## src/rtl/rwt_adc_capture_ctrl.sv

```systemverilog
// ADC capture sequencer: gates the free-running sample stream into triggered,
// framed bursts toward the async FIFO write port, with drop accounting and
// optional continuous re-arm with holdoff.
module rwt_adc_capture_ctrl #(
  parameter  int unsigned LEN_W  = 16,
  parameter  int unsigned HOLD_W = 16,
  parameter  int unsigned OVF_W  = 16,
  localparam int unsigned DATA_W = 64,
  localparam int unsigned EN_W   = 4,
  localparam int unsigned BCNT_W = 32
) (
  input  logic              clk,
  input  logic              aresetn,
  input  logic              cfg_enable,
  input  logic              cfg_continuous,
  input  logic [1:0]        cfg_trig_mode,
  input  logic [LEN_W-1:0]  cfg_burst_len,
  input  logic [HOLD_W-1:0] cfg_holdoff,
  input  logic              sw_trigger,
  input  logic              ext_trigger,
  input  logic              ovf_clr,
  input  logic              s_valid,
  input  logic [DATA_W-1:0] s_data,
  input  logic [EN_W-1:0]   s_enables,
  input  logic              m_ready,
  output logic              m_valid,
  output logic [DATA_W-1:0] m_data,
  output logic [EN_W-1:0]   m_enables,
  output logic              m_first,
  output logic              m_last,
  output logic              busy,
  output logic [1:0]        state,
  output logic              done,
  output logic [OVF_W-1:0]  ovf_count,
  output logic [BCNT_W-1:0] burst_count
);

  typedef enum logic [1:0] {
    ST_IDLE    = 2'd0,
    ST_ARMED   = 2'd1,
    ST_CAPTURE = 2'd2,
    ST_HOLDOFF = 2'd3
  } state_t;

  localparam logic [1:0] TRIG_EXT = 2'd1;
  localparam logic [1:0] TRIG_SW  = 2'd2;

  state_t              state_q;
  state_t              state_d;
  logic                done_d;

  // Configuration captured at arm time
  logic [LEN_W-1:0]    len_q;
  logic [HOLD_W-1:0]   hold_q;
  logic                cont_q;
  logic [1:0]          mode_q;

  logic [LEN_W-1:0]    smp_cnt_q;
  logic [HOLD_W-1:0]   hold_cnt_q;
  logic                ext_q;

  logic                trig_fire;
  logic                accept;
  logic                drop;
  logic                burst_end;
  logic                arm_now;

  assign state = state_q;

  // Trigger qualification using the mode latched at arm time; reserved mode acts as immediate
  always_comb begin
    trig_fire = 1'b1;
    case (mode_q)
      TRIG_EXT: trig_fire = ext_trigger & ~ext_q;
      TRIG_SW:  trig_fire = sw_trigger;
      default:  trig_fire = 1'b1;
    endcase
  end

  // Output-register handshake: a sample is taken only if the holding register is free or draining
  always_comb begin
    accept    = (state_q == ST_CAPTURE) && s_valid && (!m_valid || m_ready);
    drop      = (state_q == ST_CAPTURE) && s_valid && m_valid && !m_ready;
    burst_end = accept && (smp_cnt_q == (len_q - LEN_W'(1)));
    arm_now   = (state_q == ST_IDLE) && (state_d == ST_ARMED);
  end

  // Next-state and completion-pulse logic
  always_comb begin
    state_d = state_q;
    done_d  = 1'b0;
    case (state_q)
      ST_IDLE: begin
        if (cfg_enable && (cfg_burst_len != '0)) begin
          state_d = ST_ARMED;
        end
      end
      ST_ARMED: begin
        if (!cfg_enable) begin
          state_d = ST_IDLE;
        end else if (trig_fire) begin
          state_d = ST_CAPTURE;
        end
      end
      ST_CAPTURE: begin
        // A started burst always runs to its last word; enable only decides re-arm
        if (burst_end) begin
          if (cont_q && cfg_enable) begin
            state_d = (hold_q == '0) ? ST_ARMED : ST_HOLDOFF;
          end else begin
            state_d = ST_IDLE;
            done_d  = ~cont_q;
          end
        end
      end
      ST_HOLDOFF: begin
        if (!cfg_enable) begin
          state_d = ST_IDLE;
        end else if (hold_cnt_q == (hold_q - HOLD_W'(1))) begin
          state_d = ST_ARMED;
        end
      end
      default: state_d = ST_IDLE;
    endcase
  end

  // State register, status flags and latched configuration
  always_ff @(posedge clk or negedge aresetn) begin
    if (!aresetn) begin
      state_q <= ST_IDLE;
      busy    <= 1'b0;
      done    <= 1'b0;
      len_q   <= '0;
      hold_q  <= '0;
      cont_q  <= 1'b0;
      mode_q  <= 2'd0;
      ext_q   <= 1'b0;
    end else begin
      state_q <= state_d;
      busy    <= (state_d != ST_IDLE);
      done    <= done_d;
      ext_q   <= ext_trigger;
      if (arm_now) begin
        len_q  <= cfg_burst_len;
        hold_q <= cfg_holdoff;
        cont_q <= cfg_continuous;
        mode_q <= cfg_trig_mode;
      end
    end
  end

  // Burst sample counter and holdoff timer
  always_ff @(posedge clk or negedge aresetn) begin
    if (!aresetn) begin
      smp_cnt_q  <= '0;
      hold_cnt_q <= '0;
    end else begin
      if (state_q == ST_ARMED) begin
        smp_cnt_q <= '0;
      end else if (accept) begin
        smp_cnt_q <= smp_cnt_q + LEN_W'(1);
      end
      if (state_q == ST_HOLDOFF) begin
        hold_cnt_q <= hold_cnt_q + HOLD_W'(1);
      end else begin
        hold_cnt_q <= '0;
      end
    end
  end

  // One-entry output holding register; keeps draining after CAPTURE is left
  always_ff @(posedge clk or negedge aresetn) begin
    if (!aresetn) begin
      m_valid   <= 1'b0;
      m_data    <= '0;
      m_enables <= '0;
      m_first   <= 1'b0;
      m_last    <= 1'b0;
    end else if (accept) begin
      m_valid   <= 1'b1;
      m_data    <= s_data;
      m_enables <= s_enables;
      m_first   <= (smp_cnt_q == '0);
      m_last    <= burst_end;
    end else if (m_ready) begin
      m_valid   <= 1'b0;
      m_first   <= 1'b0;
      m_last    <= 1'b0;
    end
  end

  // Saturating drop counter (clear wins) and wrapping completed-burst counter
  always_ff @(posedge clk or negedge aresetn) begin
    if (!aresetn) begin
      ovf_count   <= '0;
      burst_count <= '0;
    end else begin
      if (ovf_clr) begin
        ovf_count <= '0;
      end else if (drop && (ovf_count != '1)) begin
        ovf_count <= ovf_count + OVF_W'(1);
      end
      if (burst_end) begin
        burst_count <= burst_count + BCNT_W'(1);
      end
    end
  end

endmodule

```

## config.mk

```make
export PLATFORM = ihp-sg13g2
export DESIGN_NAME = rwt_adc_capture_ctrl
export DESIGN_NICKNAME = d
export VERILOG_FILES = /design/src/rtl/rwt_adc_capture_ctrl.sv
export SDC_FILE = /design/constraint.sdc
export NUM_CORES = 1
export LEC_CHECK = 0
export BUFFER_PORTS_ARGS = -buffer_cell sg13g2_buf_4
export CAP_MARGIN = 20
export CORE_ASPECT_RATIO = 1.25
export CORE_MARGIN = 20
export CORE_UTILIZATION = 27
export DETAILED_ROUTE_END_ITERATION = 10
export SYNTH_ARGS = -nofsm -noshare
export SYNTH_HDL_FRONTEND = slang
export SYNTH_SLANG_ARGS = --single-unit
```

## constraint.sdc

```tcl
create_clock -name clk -period 2.1 [get_ports clk]
set_input_delay 0.315 -clock clk [delete_from_list [all_inputs] [get_ports clk]]
set_output_delay 0.315 -clock clk [all_outputs]
set_load 0.01 [all_outputs]
```

==> results.sh, run 1 <==
export IMPL_power_mw=13.3
export IMPL_wire_per_inst_um=32.4
export IMPL_syn_avg_cell_area_um2=20.5
export IMPL_period_minus_slack_ps=1860
export IMPL_synth_cells=813
export IMPL_cts_root_buf="buf_8"
export IMPL_drc=0
export IMPL_firstDrtPassIters=4
export IMPL_endpoint_kind="register"
export IMPL_grt_pass1_wl_mm=54.6
export IMPL_cap_violations=0
export IMPL_critical_path_class="register to register"
export IMPL_initial_core_util_pct=27.6
export IMPL_port_buffers=233
export IMPL_vias_per_cell=5.92
export IMPL_cts_max_path_buffers=3
export IMPL_syn_nets=924
export IMPL_grt_antenna_before_repair=0
export IMPL_areaGrowthSynthToFinish_pct=30.8
export IMPL_syn_area_um2=16600
export IMPL_synthDistinctLibCells=35
export IMPL_post_route_period_util_pct=88.4
export IMPL_tap_cells=0
export IMPL_clk_pin_slew_ps=30
export IMPL_final_core_util_pct=36.1
export IMPL_vdd_drop_max_mv=8.48
export IMPL_worst_pin_slew_ps=358
export IMPL_crit_top_cell="nand4_1"
export IMPL_startpoint_type="register"
export IMPL_via_count=6665
export IMPL_die_y_um=318
export IMPL_post_place_cells=1074
export IMPL_power_density_nw_per_um2=608
export IMPL_die_width_um=262
export IMPL_finalSetupViolCount=0
export IMPL_io_pins=234
export IMPL_stdcell_area_um2=21800
export IMPL_numCtsBuffers=49
export IMPL_clkLatencyLatePin_ps=370
export IMPL_coreArea_um2=60400
export IMPL_final_max_slew_violation_count=0
export IMPL_drt_iter0_markers=278
export IMPL_drv_fanout=1
export IMPL_gp_congestion=0.580
export IMPL_p_leak_nw=2580
export IMPL_final_nets=1238
export IMPL_cts_sinks=191
export IMPL_arrival_ps=2110
export IMPL_fin_ws_ps=243
export IMPL_ys_ff_latch=191
export IMPL_slowest_delay_ps=240
export IMPL_layout_drive_gt1_share_pct=28.3
export IMPL_synth_warnings=1
export IMPL_grt_overflow=0
export IMPL_relSlewSlack_pct=85.7
export IMPL_outcome="complete, but fails checks"
export IMPL_grt_max_degree=17
export IMPL_cts_max_level=5
export IMPL_rows=72
export IMPL_grt_setup_unrepaired="no"
export IMPL_hp_class="input pin to register"
export IMPL_routed_wl_mm=36.5
export IMPL_pre_cts_slack_ps=86.0
export IMPL_hold_slack_ps=112
export IMPL_cts_tree="done"
export IMPL_skew_ps=4.85
export IMPL_cp_required_ps=2350
export IMPL_ys_seq_area_share_pct=56.2
export IMPL_path_cells="nor4_1 -> buf_1 -> nand4_1 -> a21o_1 -> a21oi_1 -> nand4_1 -> buf_8 -> buf_4 -> nor3_1 -> xor2_1"
export IMPL_postPlaceCellArea_um2=20200
export IMPL_instances_no_fill=1126
export IMPL_first_global_vias=7220
export IMPL_timing_fmax_ghz=0.539
export IMPL_violations="fanout limit"
export IMPL_setup_tns_ps=0
export IMPL_crit_slowest_cell="nor4_1"
export IMPL_dp_final_hpwl_mm=29.4
export IMPL_crit_path_max_fanout=6
export IMPL_ant_nets=0
export IMPL_die_area_um2=83200
export IMPL_diodes=0
export IMPL_grt_usage_pct=5.77
export IMPL_hold_violations=0
[Yosys cell counts]
cell type,count,share of area [%]
nor2_2,14,0.92
dfrbpq_1,191,56
xnor2_1,50,4.4
and2_1,14,0.76
or4_1,8,0.70
and4_1,4,0.35
or3_1,4,0.31
xor2_1,54,4.7
buf_16,1,0.27
nand4_1,25,1.6
buf_2,3,0.16
buf_4,2,0.17
and3_1,10,0.76
nand2_2,1,0.065
a21o_1,2,0.15
a22oi_1,6,0.39
mux2_1,106,12
or2_1,3,0.16
o21ai_1,12,0.65
nor4_1,16,1.0
nor2_1,62,2.7
nand3b_1,7,0.53
nor4_2,7,0.92
a221oi_1,6,0.52
nand2_1,38,1.7
mux4_1,1,0.23
buf_8,1,0.14
nor2b_1,20,1.1
buf_1,47,2.0
nand2b_1,12,0.65
inv_1,28,0.92
nor3_2,2,0.20
a21oi_1,10,0.54
nor3_1,26,1.4
nand3_1,20,1.1
[critical path: cells and delay by family (launching register included)]
family / cells / cell delay (ps)
simple gates: 4 / 700
buf+inv: 3 / 380
compound gates: 2 / 310
flops: 1 / 220
xor+xnor: 1 / 130
[kinds of logic (layout without fill, tap and decap cells)]
group	after synthesis	after routing	synth area share, %
simple gates	293	293	17.0
flops	191	191	56.2
mux	107	107	11.8
xor+xnor	104	104	9.07
buf+inv	82	395	3.72
compound gates	36	36	2.27
[flip-flops by register name (all words and copies together), names as in the netlist]
register and flops:
cont_q 1, hold_cnt_q 16, len_q 16, burst_count 32, m_valid 1, done 1
m_enables 4, ovf_count 16, ext_q 1, busy 1, m_data 64, smp_cnt_q 16
mode_q 2, hold_q 16, m_first 1, state 2, m_last 1
[path summary, 6_finish.rpt]
check	slack (ps)	startpoint	cells past startpoint	end
min	110	cfg_enable	2	state[0]$_DFF_PN0_
max in group asynchronous	1260	aresetn	4	hold_q[9]$_DFFE_PN0P_
max	240	len_q[7]$_DFFE_PN0P_	10	burst_count[18]$_DFFE_PN0P_
min in group asynchronous	310	aresetn	2	ovf_count[15]$_DFFE_PN0P_
min reg2reg	290	burst_count[31]$_DFFE_PN0P_	1	burst_count[31]$_DFFE_PN0P_
max reg2reg	240	len_q[7]$_DFFE_PN0P_	10	burst_count[18]$_DFFE_PN0P_
[power by group]
group / total [mW] / internal, mW / switching, mW
logic: 2.96 / 1.79 / 1.17
clock network: 3.42 / 2.26 / 1.15
registers: 6.88 / 6.34 / 0.531
total: 13.3 / 10.4 / 2.86
[area by class of cell]
| type | instances | area, um2 |
|---|---|---|
| fill | 3701 | 38600 |
| sequential | 191 | 9360 |
| multi-input combinational | 540 | 6680 |
| timing repair buffer | 317 | 4080 |
| clock buffer | 49 | 1500 |
| inverter | 28 | 152 |
| clock inverter | 1 | 5.44 |
[layout by cell type, fill, tap and decap left out, types with 2 or more instances in the layout]
cell type  instances
buf_4            236
o21ai_1           12
nor4_1            16
buf_16            16
nand2_1           38
nand2b_1          12
or2_1              3
and4_1             4
mux2_1           106
a22oi_1            6
nor2_2            14
nand3_1           20
nor3_1            25
nor2b_1           20
xor2_1            54
a21o_1             2
nor3_2             3
nor2_1            62
or4_1              8
a221oi_1           6
and3_1            10
a21oi_1           10
buf_1             71
and2_1            14
inv_1             29
nand4_1           25
buf_8             36
buf_2              6
nand3b_1           7
xnor2_1           50
dfrbpq_1         191
or3_1              4
nor4_2             7
[what timing repair did]
action | 4_1_cts | 5_1_grt
hold buffers | 0 | 1
setup endpoints to repair | 0 | 15
gates resized for setup | 0 | 1
hold endpoints to repair | 0 | 1
setup buffers | 0 | 1
[layer usage]
layer	vias to the layer above	track usage [%]	wire, um
Metal1	3560	-	-
Metal2	3037	13.9	18700
Metal3	68	9.63	17100
Metal4	0	0	639
Metal5	-	0	0
(Power assumes the default switching activity.)
==> inputs of run 2 (changes only) <==
MAX_ROUTING_LAYER = Metal4   (was unset)
==> run 2 against run 1 <==
The run still ends with fanout limit unresolved; largest power group unchanged; via count increased by 0.53%; die area unchanged; count of clock-buffer cells in the layout unchanged; register-to-register slack about the same; clock skew increased by 6.8 ps; final cell count unchanged; worst setup slack got worse by 5.0 ps; largest cell class unchanged; utilization unchanged.
==> results.sh, run 2 (synthesis results as in run 1) <==
export IMPL_tap_cells=0
export IMPL_hold_violations=0
export IMPL_routed_wl_mm=36.4
export IMPL_cp_required_ps=2350
export IMPL_period_minus_slack_ps=1860
export IMPL_clk_pin_slew_ps=30
export IMPL_die_area_um2=83200
export IMPL_rows=72
export IMPL_power_density_nw_per_um2=608
export IMPL_wire_per_inst_um=32.4
export IMPL_regMostFlops="m_data"
export IMPL_coreArea_um2=60400
export IMPL_drv_fanout=1
export IMPL_grt_max_degree=17
export IMPL_path_cells="nor4_1 -> buf_1 -> nand4_1 -> a21o_1 -> a21oi_1 -> nand4_1 -> buf_8 -> buf_8 -> buf_4 -> nor2_2 -> xor2_1"
export IMPL_power_switching_mw=2.85
export IMPL_final_nets=1238
export IMPL_power_mw=13.2
export IMPL_p_leak_nw=2580
export IMPL_cap_violations=0
export IMPL_grt_pass1_wl_mm=54.7
export IMPL_relSlewSlack_pct=86.0
export IMPL_die_y_um=318
export IMPL_areaGrowthSynthToFinish_pct=30.8
export IMPL_worst_pin_slew_ps=352
export IMPL_slowest_delay_ps=240
export IMPL_gp_congestion=0.726
export IMPL_drc=0
export IMPL_first_global_vias=7283
export IMPL_ant_nets=0
export IMPL_grt_antenna_before_repair=0
export IMPL_skew_ps=11.7
export IMPL_cts_root_buf="buf_8"
export IMPL_grt_usage_pct=7.96
export IMPL_cts_max_level=5
export IMPL_hp_start="cfg_enable"
export IMPL_reg2reg_from="len_q[7]$_DFFE_PN0P_"
export IMPL_setup_tns_ps=0
export IMPL_endpoint_kind="register"
export IMPL_cts_tree="done"
export IMPL_vdd_drop_max_mv=8.41
export IMPL_cts_max_path_buffers=3
export IMPL_mostFrequentLayoutCells="236 x buf_4, 191 x dfrbpq_1, 106 x mux2_1"
export IMPL_arrival_ps=2110
export IMPL_power_share_clock_pct=25.8
export IMPL_cts_sinks=191
export IMPL_grt_setup_unrepaired="no"
export IMPL_via_count=6700
export IMPL_vias_per_cell=5.95
export IMPL_outcome="complete, but fails checks"
export IMPL_crit_family="simple AND/OR/NAND/NOR gates"
export IMPL_firstDrtPassIters=4
export IMPL_finalSetupViolCount=0
export IMPL_hold_slack_ps=110
export IMPL_violations="fanout limit"
export IMPL_final_max_slew_violation_count=0
export IMPL_power_frac_seq_pct=51.9
export IMPL_initial_core_util_pct=27.6
export IMPL_diodes=0
export IMPL_port_buffers=233
export IMPL_post_route_period_util_pct=88.7
export IMPL_hp_class="input pin to register"
export IMPL_p_int_mw=10.4
export IMPL_switching_share_pct=21.5
export IMPL_critPathBufInv=4
export IMPL_crit_slowest_cell="nor4_1"
export IMPL_critical_path_class="register to register"
export IMPL_io_pins=234
export IMPL_largest_reg_flops=64
export IMPL_largest_registers="m_data: 64 flops, burst_count: 32 flops"
export IMPL_final_common_cell="buf_4"
export IMPL_clkLatencyLatePin_ps=380
export IMPL_layout_drive_gt1_share_pct=28.3
export IMPL_power_frac_comb_pct=22.3
export IMPL_fin_ws_ps=238
export IMPL_pre_cts_slack_ps=86.0
export IMPL_timing_fmax_ghz=0.537
export IMPL_fillers=3701
export IMPL_grt_overflow=0
export IMPL_drt_iter0_markers=262
export IMPL_crit_path_start="len_q[7]$_DFFE_PN0P_"
export IMPL_numCtsBuffers=49
export IMPL_die_width_um=262
export IMPL_startpoint_type="register"
export IMPL_dp_final_hpwl_mm=29.4
export IMPL_crit_path_max_fanout=7
-- run 2: cell counts in the layout (fill, tap and decap cells not counted) --
No cell type changed its count.
-- run 2: worst register-to-register path: stages, from the launching register on --
cell and delay, ps:
dfrbpq_1 220, nor4_1 250, buf_1 150, nand4_1 160, a21o_1 210, a21oi_1 100
nand4_1 180, buf_8 140, buf_8 90, buf_4 90, nor2_2 60, xor2_1 100
-- run 2: repair_timing --
action                                  CTS  global route
endpoints found under the hold margin     0             1
hold buffers                              0             1
gates resized for setup                   0             1
setup buffers                             0             1
endpoints found under the setup margin    0            15
-- run 2: final timing paths --
| path | end | slack [ps] | cells after the start |
|---|---|---|---|
| min reg2reg | burst_count[22]$_DFFE_PN0P_ | 290 | 1 |
| min | state[0]$_DFF_PN0_ | 110 | 2 |
| max | burst_count[20]$_DFFE_PN0P_ | 240 | 11 |
| max reg2reg | burst_count[20]$_DFFE_PN0P_ | 240 | 11 |
| min in group asynchronous | ovf_count[15]$_DFFE_PN0P_ | 310 | 2 |
| max in group asynchronous | m_data[24]$_DFFE_PN0P_ | 1270 | 4 |
-- run 2: metal layers --
layer / share of wire, % / track usage, % / wire length [um]
Metal2: 52 / 13.8 / 18800
Metal3: 47 / 9.64 / 17100
Metal4: 1.4 / 0 / 523
Metal5: 0 / - / 0
-- run 2: through the flow --
stage,cell area [um2],std cells,utilization (%)
3_3_place_gp,20200,1074,33.5
4_1_cts,21700,1124,36.0
3_5_place_dp,20200,1074,33.5
2_1_floorplan,16600,813,-
6_report,21800,1126,36.1
5_1_grt,21800,1126,36.1
-- run 2: layout make-up --
cell class	instances	area [um2]	share of cell area [%]
Clock buffer	49	1500	6.91
Inverter	28	152	0.700
Sequential cell	191	9360	43.0
Timing Repair Buffer	317	4080	18.7
Multi-Input combinational cell	540	6680	30.7
Clock inverter	1	5.44	0.0250
-- run 2: power by group through the flow --
stage | clock, mW | sequential, mW | combinational (mW)
2_1_floorplan | 0 | 6.86 | 1.49
3_3_place_gp | 0 | 6.90 | 2.95
3_5_place_dp | 0 | 6.94 | 2.97
4_1_cts | 3.50 | 6.89 | 3.00
5_1_grt | 3.65 | 6.98 | 3.21
6_report | 3.41 | 6.88 | 2.96
==> inputs of run 3 (changes only) <==
SETUP_SLACK_MARGIN = 0.3   (was unset)
==> run 3 against run 2 <==
The flow still finishes with violations (fanout limit); register-to-register slack gained 90 ps; highest routed layer unchanged; first-iteration DRC count is 16% higher; largest power group unchanged; critical endpoint unchanged; largest cell class unchanged; die area stayed put.
==> results.sh, run 3 (synthesis results as in run 1) <==
export IMPL_gp_congestion=0.726
export IMPL_cts_sinks=191
export IMPL_routed_wl_mm=36.7
export IMPL_final_max_slew_violation_count=0
export IMPL_cp_required_ps=2350
export IMPL_crit_path_max_fanout=7
export IMPL_rows=72
export IMPL_coreArea_um2=60400
export IMPL_cap_violations=0
export IMPL_skew_ps=7.19
export IMPL_cts_max_path_buffers=3
export IMPL_diodes=0
export IMPL_relSlewSlack_pct=86.2
export IMPL_startpoint_type="register"
export IMPL_arrival_ps=2020
export IMPL_critical_path_class="register to register"
export IMPL_die_area_um2=83200
export IMPL_largest_registers="m_data: 64 flops, burst_count: 32 flops"
export IMPL_grt_pass1_wl_mm=54.7
export IMPL_wire_per_inst_um=32.0
export IMPL_min_to="state[0]$_DFF_PN0_"
export IMPL_period_minus_slack_ps=1780
export IMPL_dp_final_hpwl_mm=29.4
export IMPL_initial_core_util_pct=27.6
export IMPL_crit_slowest_cell="dfrbpq_2"
export IMPL_layout_drive_gt1_share_pct=29.8
export IMPL_areaGrowthSynthToFinish_pct=32.3
export IMPL_cts_root_buf="buf_8"
export IMPL_first_global_vias=7291
export IMPL_finalSetupViolCount=0
export IMPL_reg2reg_depth=11
export IMPL_crit_family="simple AND/OR/NAND/NOR gates"
export IMPL_wl_metal3_mm=17.2
export IMPL_reg2reg_slack_ps=320
export IMPL_hold_violations=0
export IMPL_firstDrtPassIters=4
export IMPL_grt_antenna_before_repair=0
export IMPL_stdcell_area_um2=22000
export IMPL_io_pins=234
export IMPL_die_y_um=318
export IMPL_largest_reg_flops=64
export IMPL_power_mw=13.3
export IMPL_critPathBufInv=4
export IMPL_power_density_nw_per_um2=605
export IMPL_worst_pin_slew_ps=345
export IMPL_postPlaceCellArea_um2=20200
export IMPL_whs_path_depth=2
export IMPL_outcome="complete, but fails checks"
export IMPL_drv_fanout=1
export IMPL_vias_per_cell=5.94
export IMPL_drc=0
export IMPL_post_place_cells=1074
export IMPL_instances_no_fill=1146
export IMPL_hp_class="input pin to register"
export IMPL_hold_slack_ps=113
export IMPL_reg2reg_from="smp_cnt_q[10]$_DFFE_PN0P_"
export IMPL_clk_pin_slew_ps=30
export IMPL_wl_metal4_um=441
export IMPL_final_nets=1258
export IMPL_mostFrequentLayoutCells="236 x buf_4, 180 x dfrbpq_1, 106 x mux2_1"
export IMPL_rr_endpoint="burst_count[20]$_DFFE_PN0P_"
export IMPL_grt_setup_unrepaired="yes"
export IMPL_path_cells="xor2_1 -> xor2_1 -> or4_1 -> a221oi_1 -> buf_2 -> nand4_1 -> buf_8 -> buf_8 -> buf_8 -> nor2_2 -> xor2_1"
export IMPL_final_common_cell="buf_4"
export IMPL_regMostFlops="m_data"
export IMPL_cts_tree="done"
export IMPL_die_width_um=262
export IMPL_port_buffers=233
export IMPL_tap_cells=0
export IMPL_numCtsBuffers=49
export IMPL_setup_tns_ps=0
export IMPL_via_count=6803
export IMPL_violations="fanout limit"
export IMPL_cts_max_level=5
export IMPL_ant_nets=0
export IMPL_timing_fmax_ghz=0.563
export IMPL_hp_start="cfg_enable"
export IMPL_drt_metal2_wl_mm=19.1
export IMPL_grt_overflow=0
export IMPL_endpoint_kind="register"
export IMPL_grt_usage_pct=7.96
export IMPL_drt_iter0_markers=304
export IMPL_post_route_period_util_pct=84.6
export IMPL_grt_max_degree=17
export IMPL_vdd_drop_max_mv=8.61
export IMPL_p_leak_nw=2570
export IMPL_clkLatencyLatePin_ps=380
export IMPL_slowest_delay_ps=240
==> run 3: changes by cell type in the layout (fill, tap and decap cells not counted), moves of 2 or more <==
cell	change
buf_1	+17
dfrbpq_1	-11
dfrbpq_2	+11
nor3_1	-4
nor3_2	+4
buf_2	+2
==> run 3: where the power goes <==
part,internal (mW),switching (mW)
registers,6.36,0.535
logic,1.82,1.20
clock network,2.26,1.15
==> run 3: final cells by class <==
| cell class | count | area, um2 |
|---|---|---|
| Timing Repair Buffer | 337 | 4250 |
| Multi-Input combinational cell | 540 | 6730 |
| Inverter | 28 | 152 |
| Sequential cell | 191 | 9380 |
| Clock inverter | 1 | 5.44 |
| Fill cell | 3693 | 38300 |
| Clock buffer | 49 | 1500 |
==> run 3: routing by layer <==
metal	track usage, %	vias to the layer above	share of wire (%)
Metal1	-	3603	-
Metal2	13.8	3128	52
Metal3	9.64	72	47
Metal4	0	0	1.2
Metal5	-	-	0
==> run 3: per-stage QoR <==
step / utilization (%) / worst slack [ps]
final: 36.5 / 324
after global routing: 36.5 / 228
after CTS: 36.1 / 297
after detailed placement: 33.5 / 86.0
after global placement: 33.5 / 142
after floorplan: - / 412
==> run 3: worst max path at each step <==
| stage | start | end | slack [ps] | depth (start not counted) |
|---|---|---|---|---|
| 2_1_floorplan | len_q[1]$_DFFE_PN0P_ | burst_count[26]$_DFFE_PN0P_ | 410 | 9 |
| 3_3_place_gp | len_q[4]$_DFFE_PN0P_ | burst_count[21]$_DFFE_PN0P_ | 140 | 10 |
| 3_5_place_dp | len_q[4]$_DFFE_PN0P_ | burst_count[21]$_DFFE_PN0P_ | 90 | 10 |
| 4_1_cts | len_q[6]$_DFFE_PN0P_ | burst_count[20]$_DFFE_PN0P_ | 300 | 11 |
| 5_1_grt | len_q[3]$_DFFE_PN0P_ | burst_count[27]$_DFFE_PN0P_ | 230 | 11 |
| 6_report | smp_cnt_q[10]$_DFFE_PN0P_ | burst_count[20]$_DFFE_PN0P_ | 320 | 11 |
==> run 3: timing repair <==
item,4_1_cts,5_1_grt
setup endpoints to repair,34,32
hold buffers,0,1
resized for setup,5,20
setup buffers,1,20
pin swaps,1,21
hold endpoints to repair,0,1
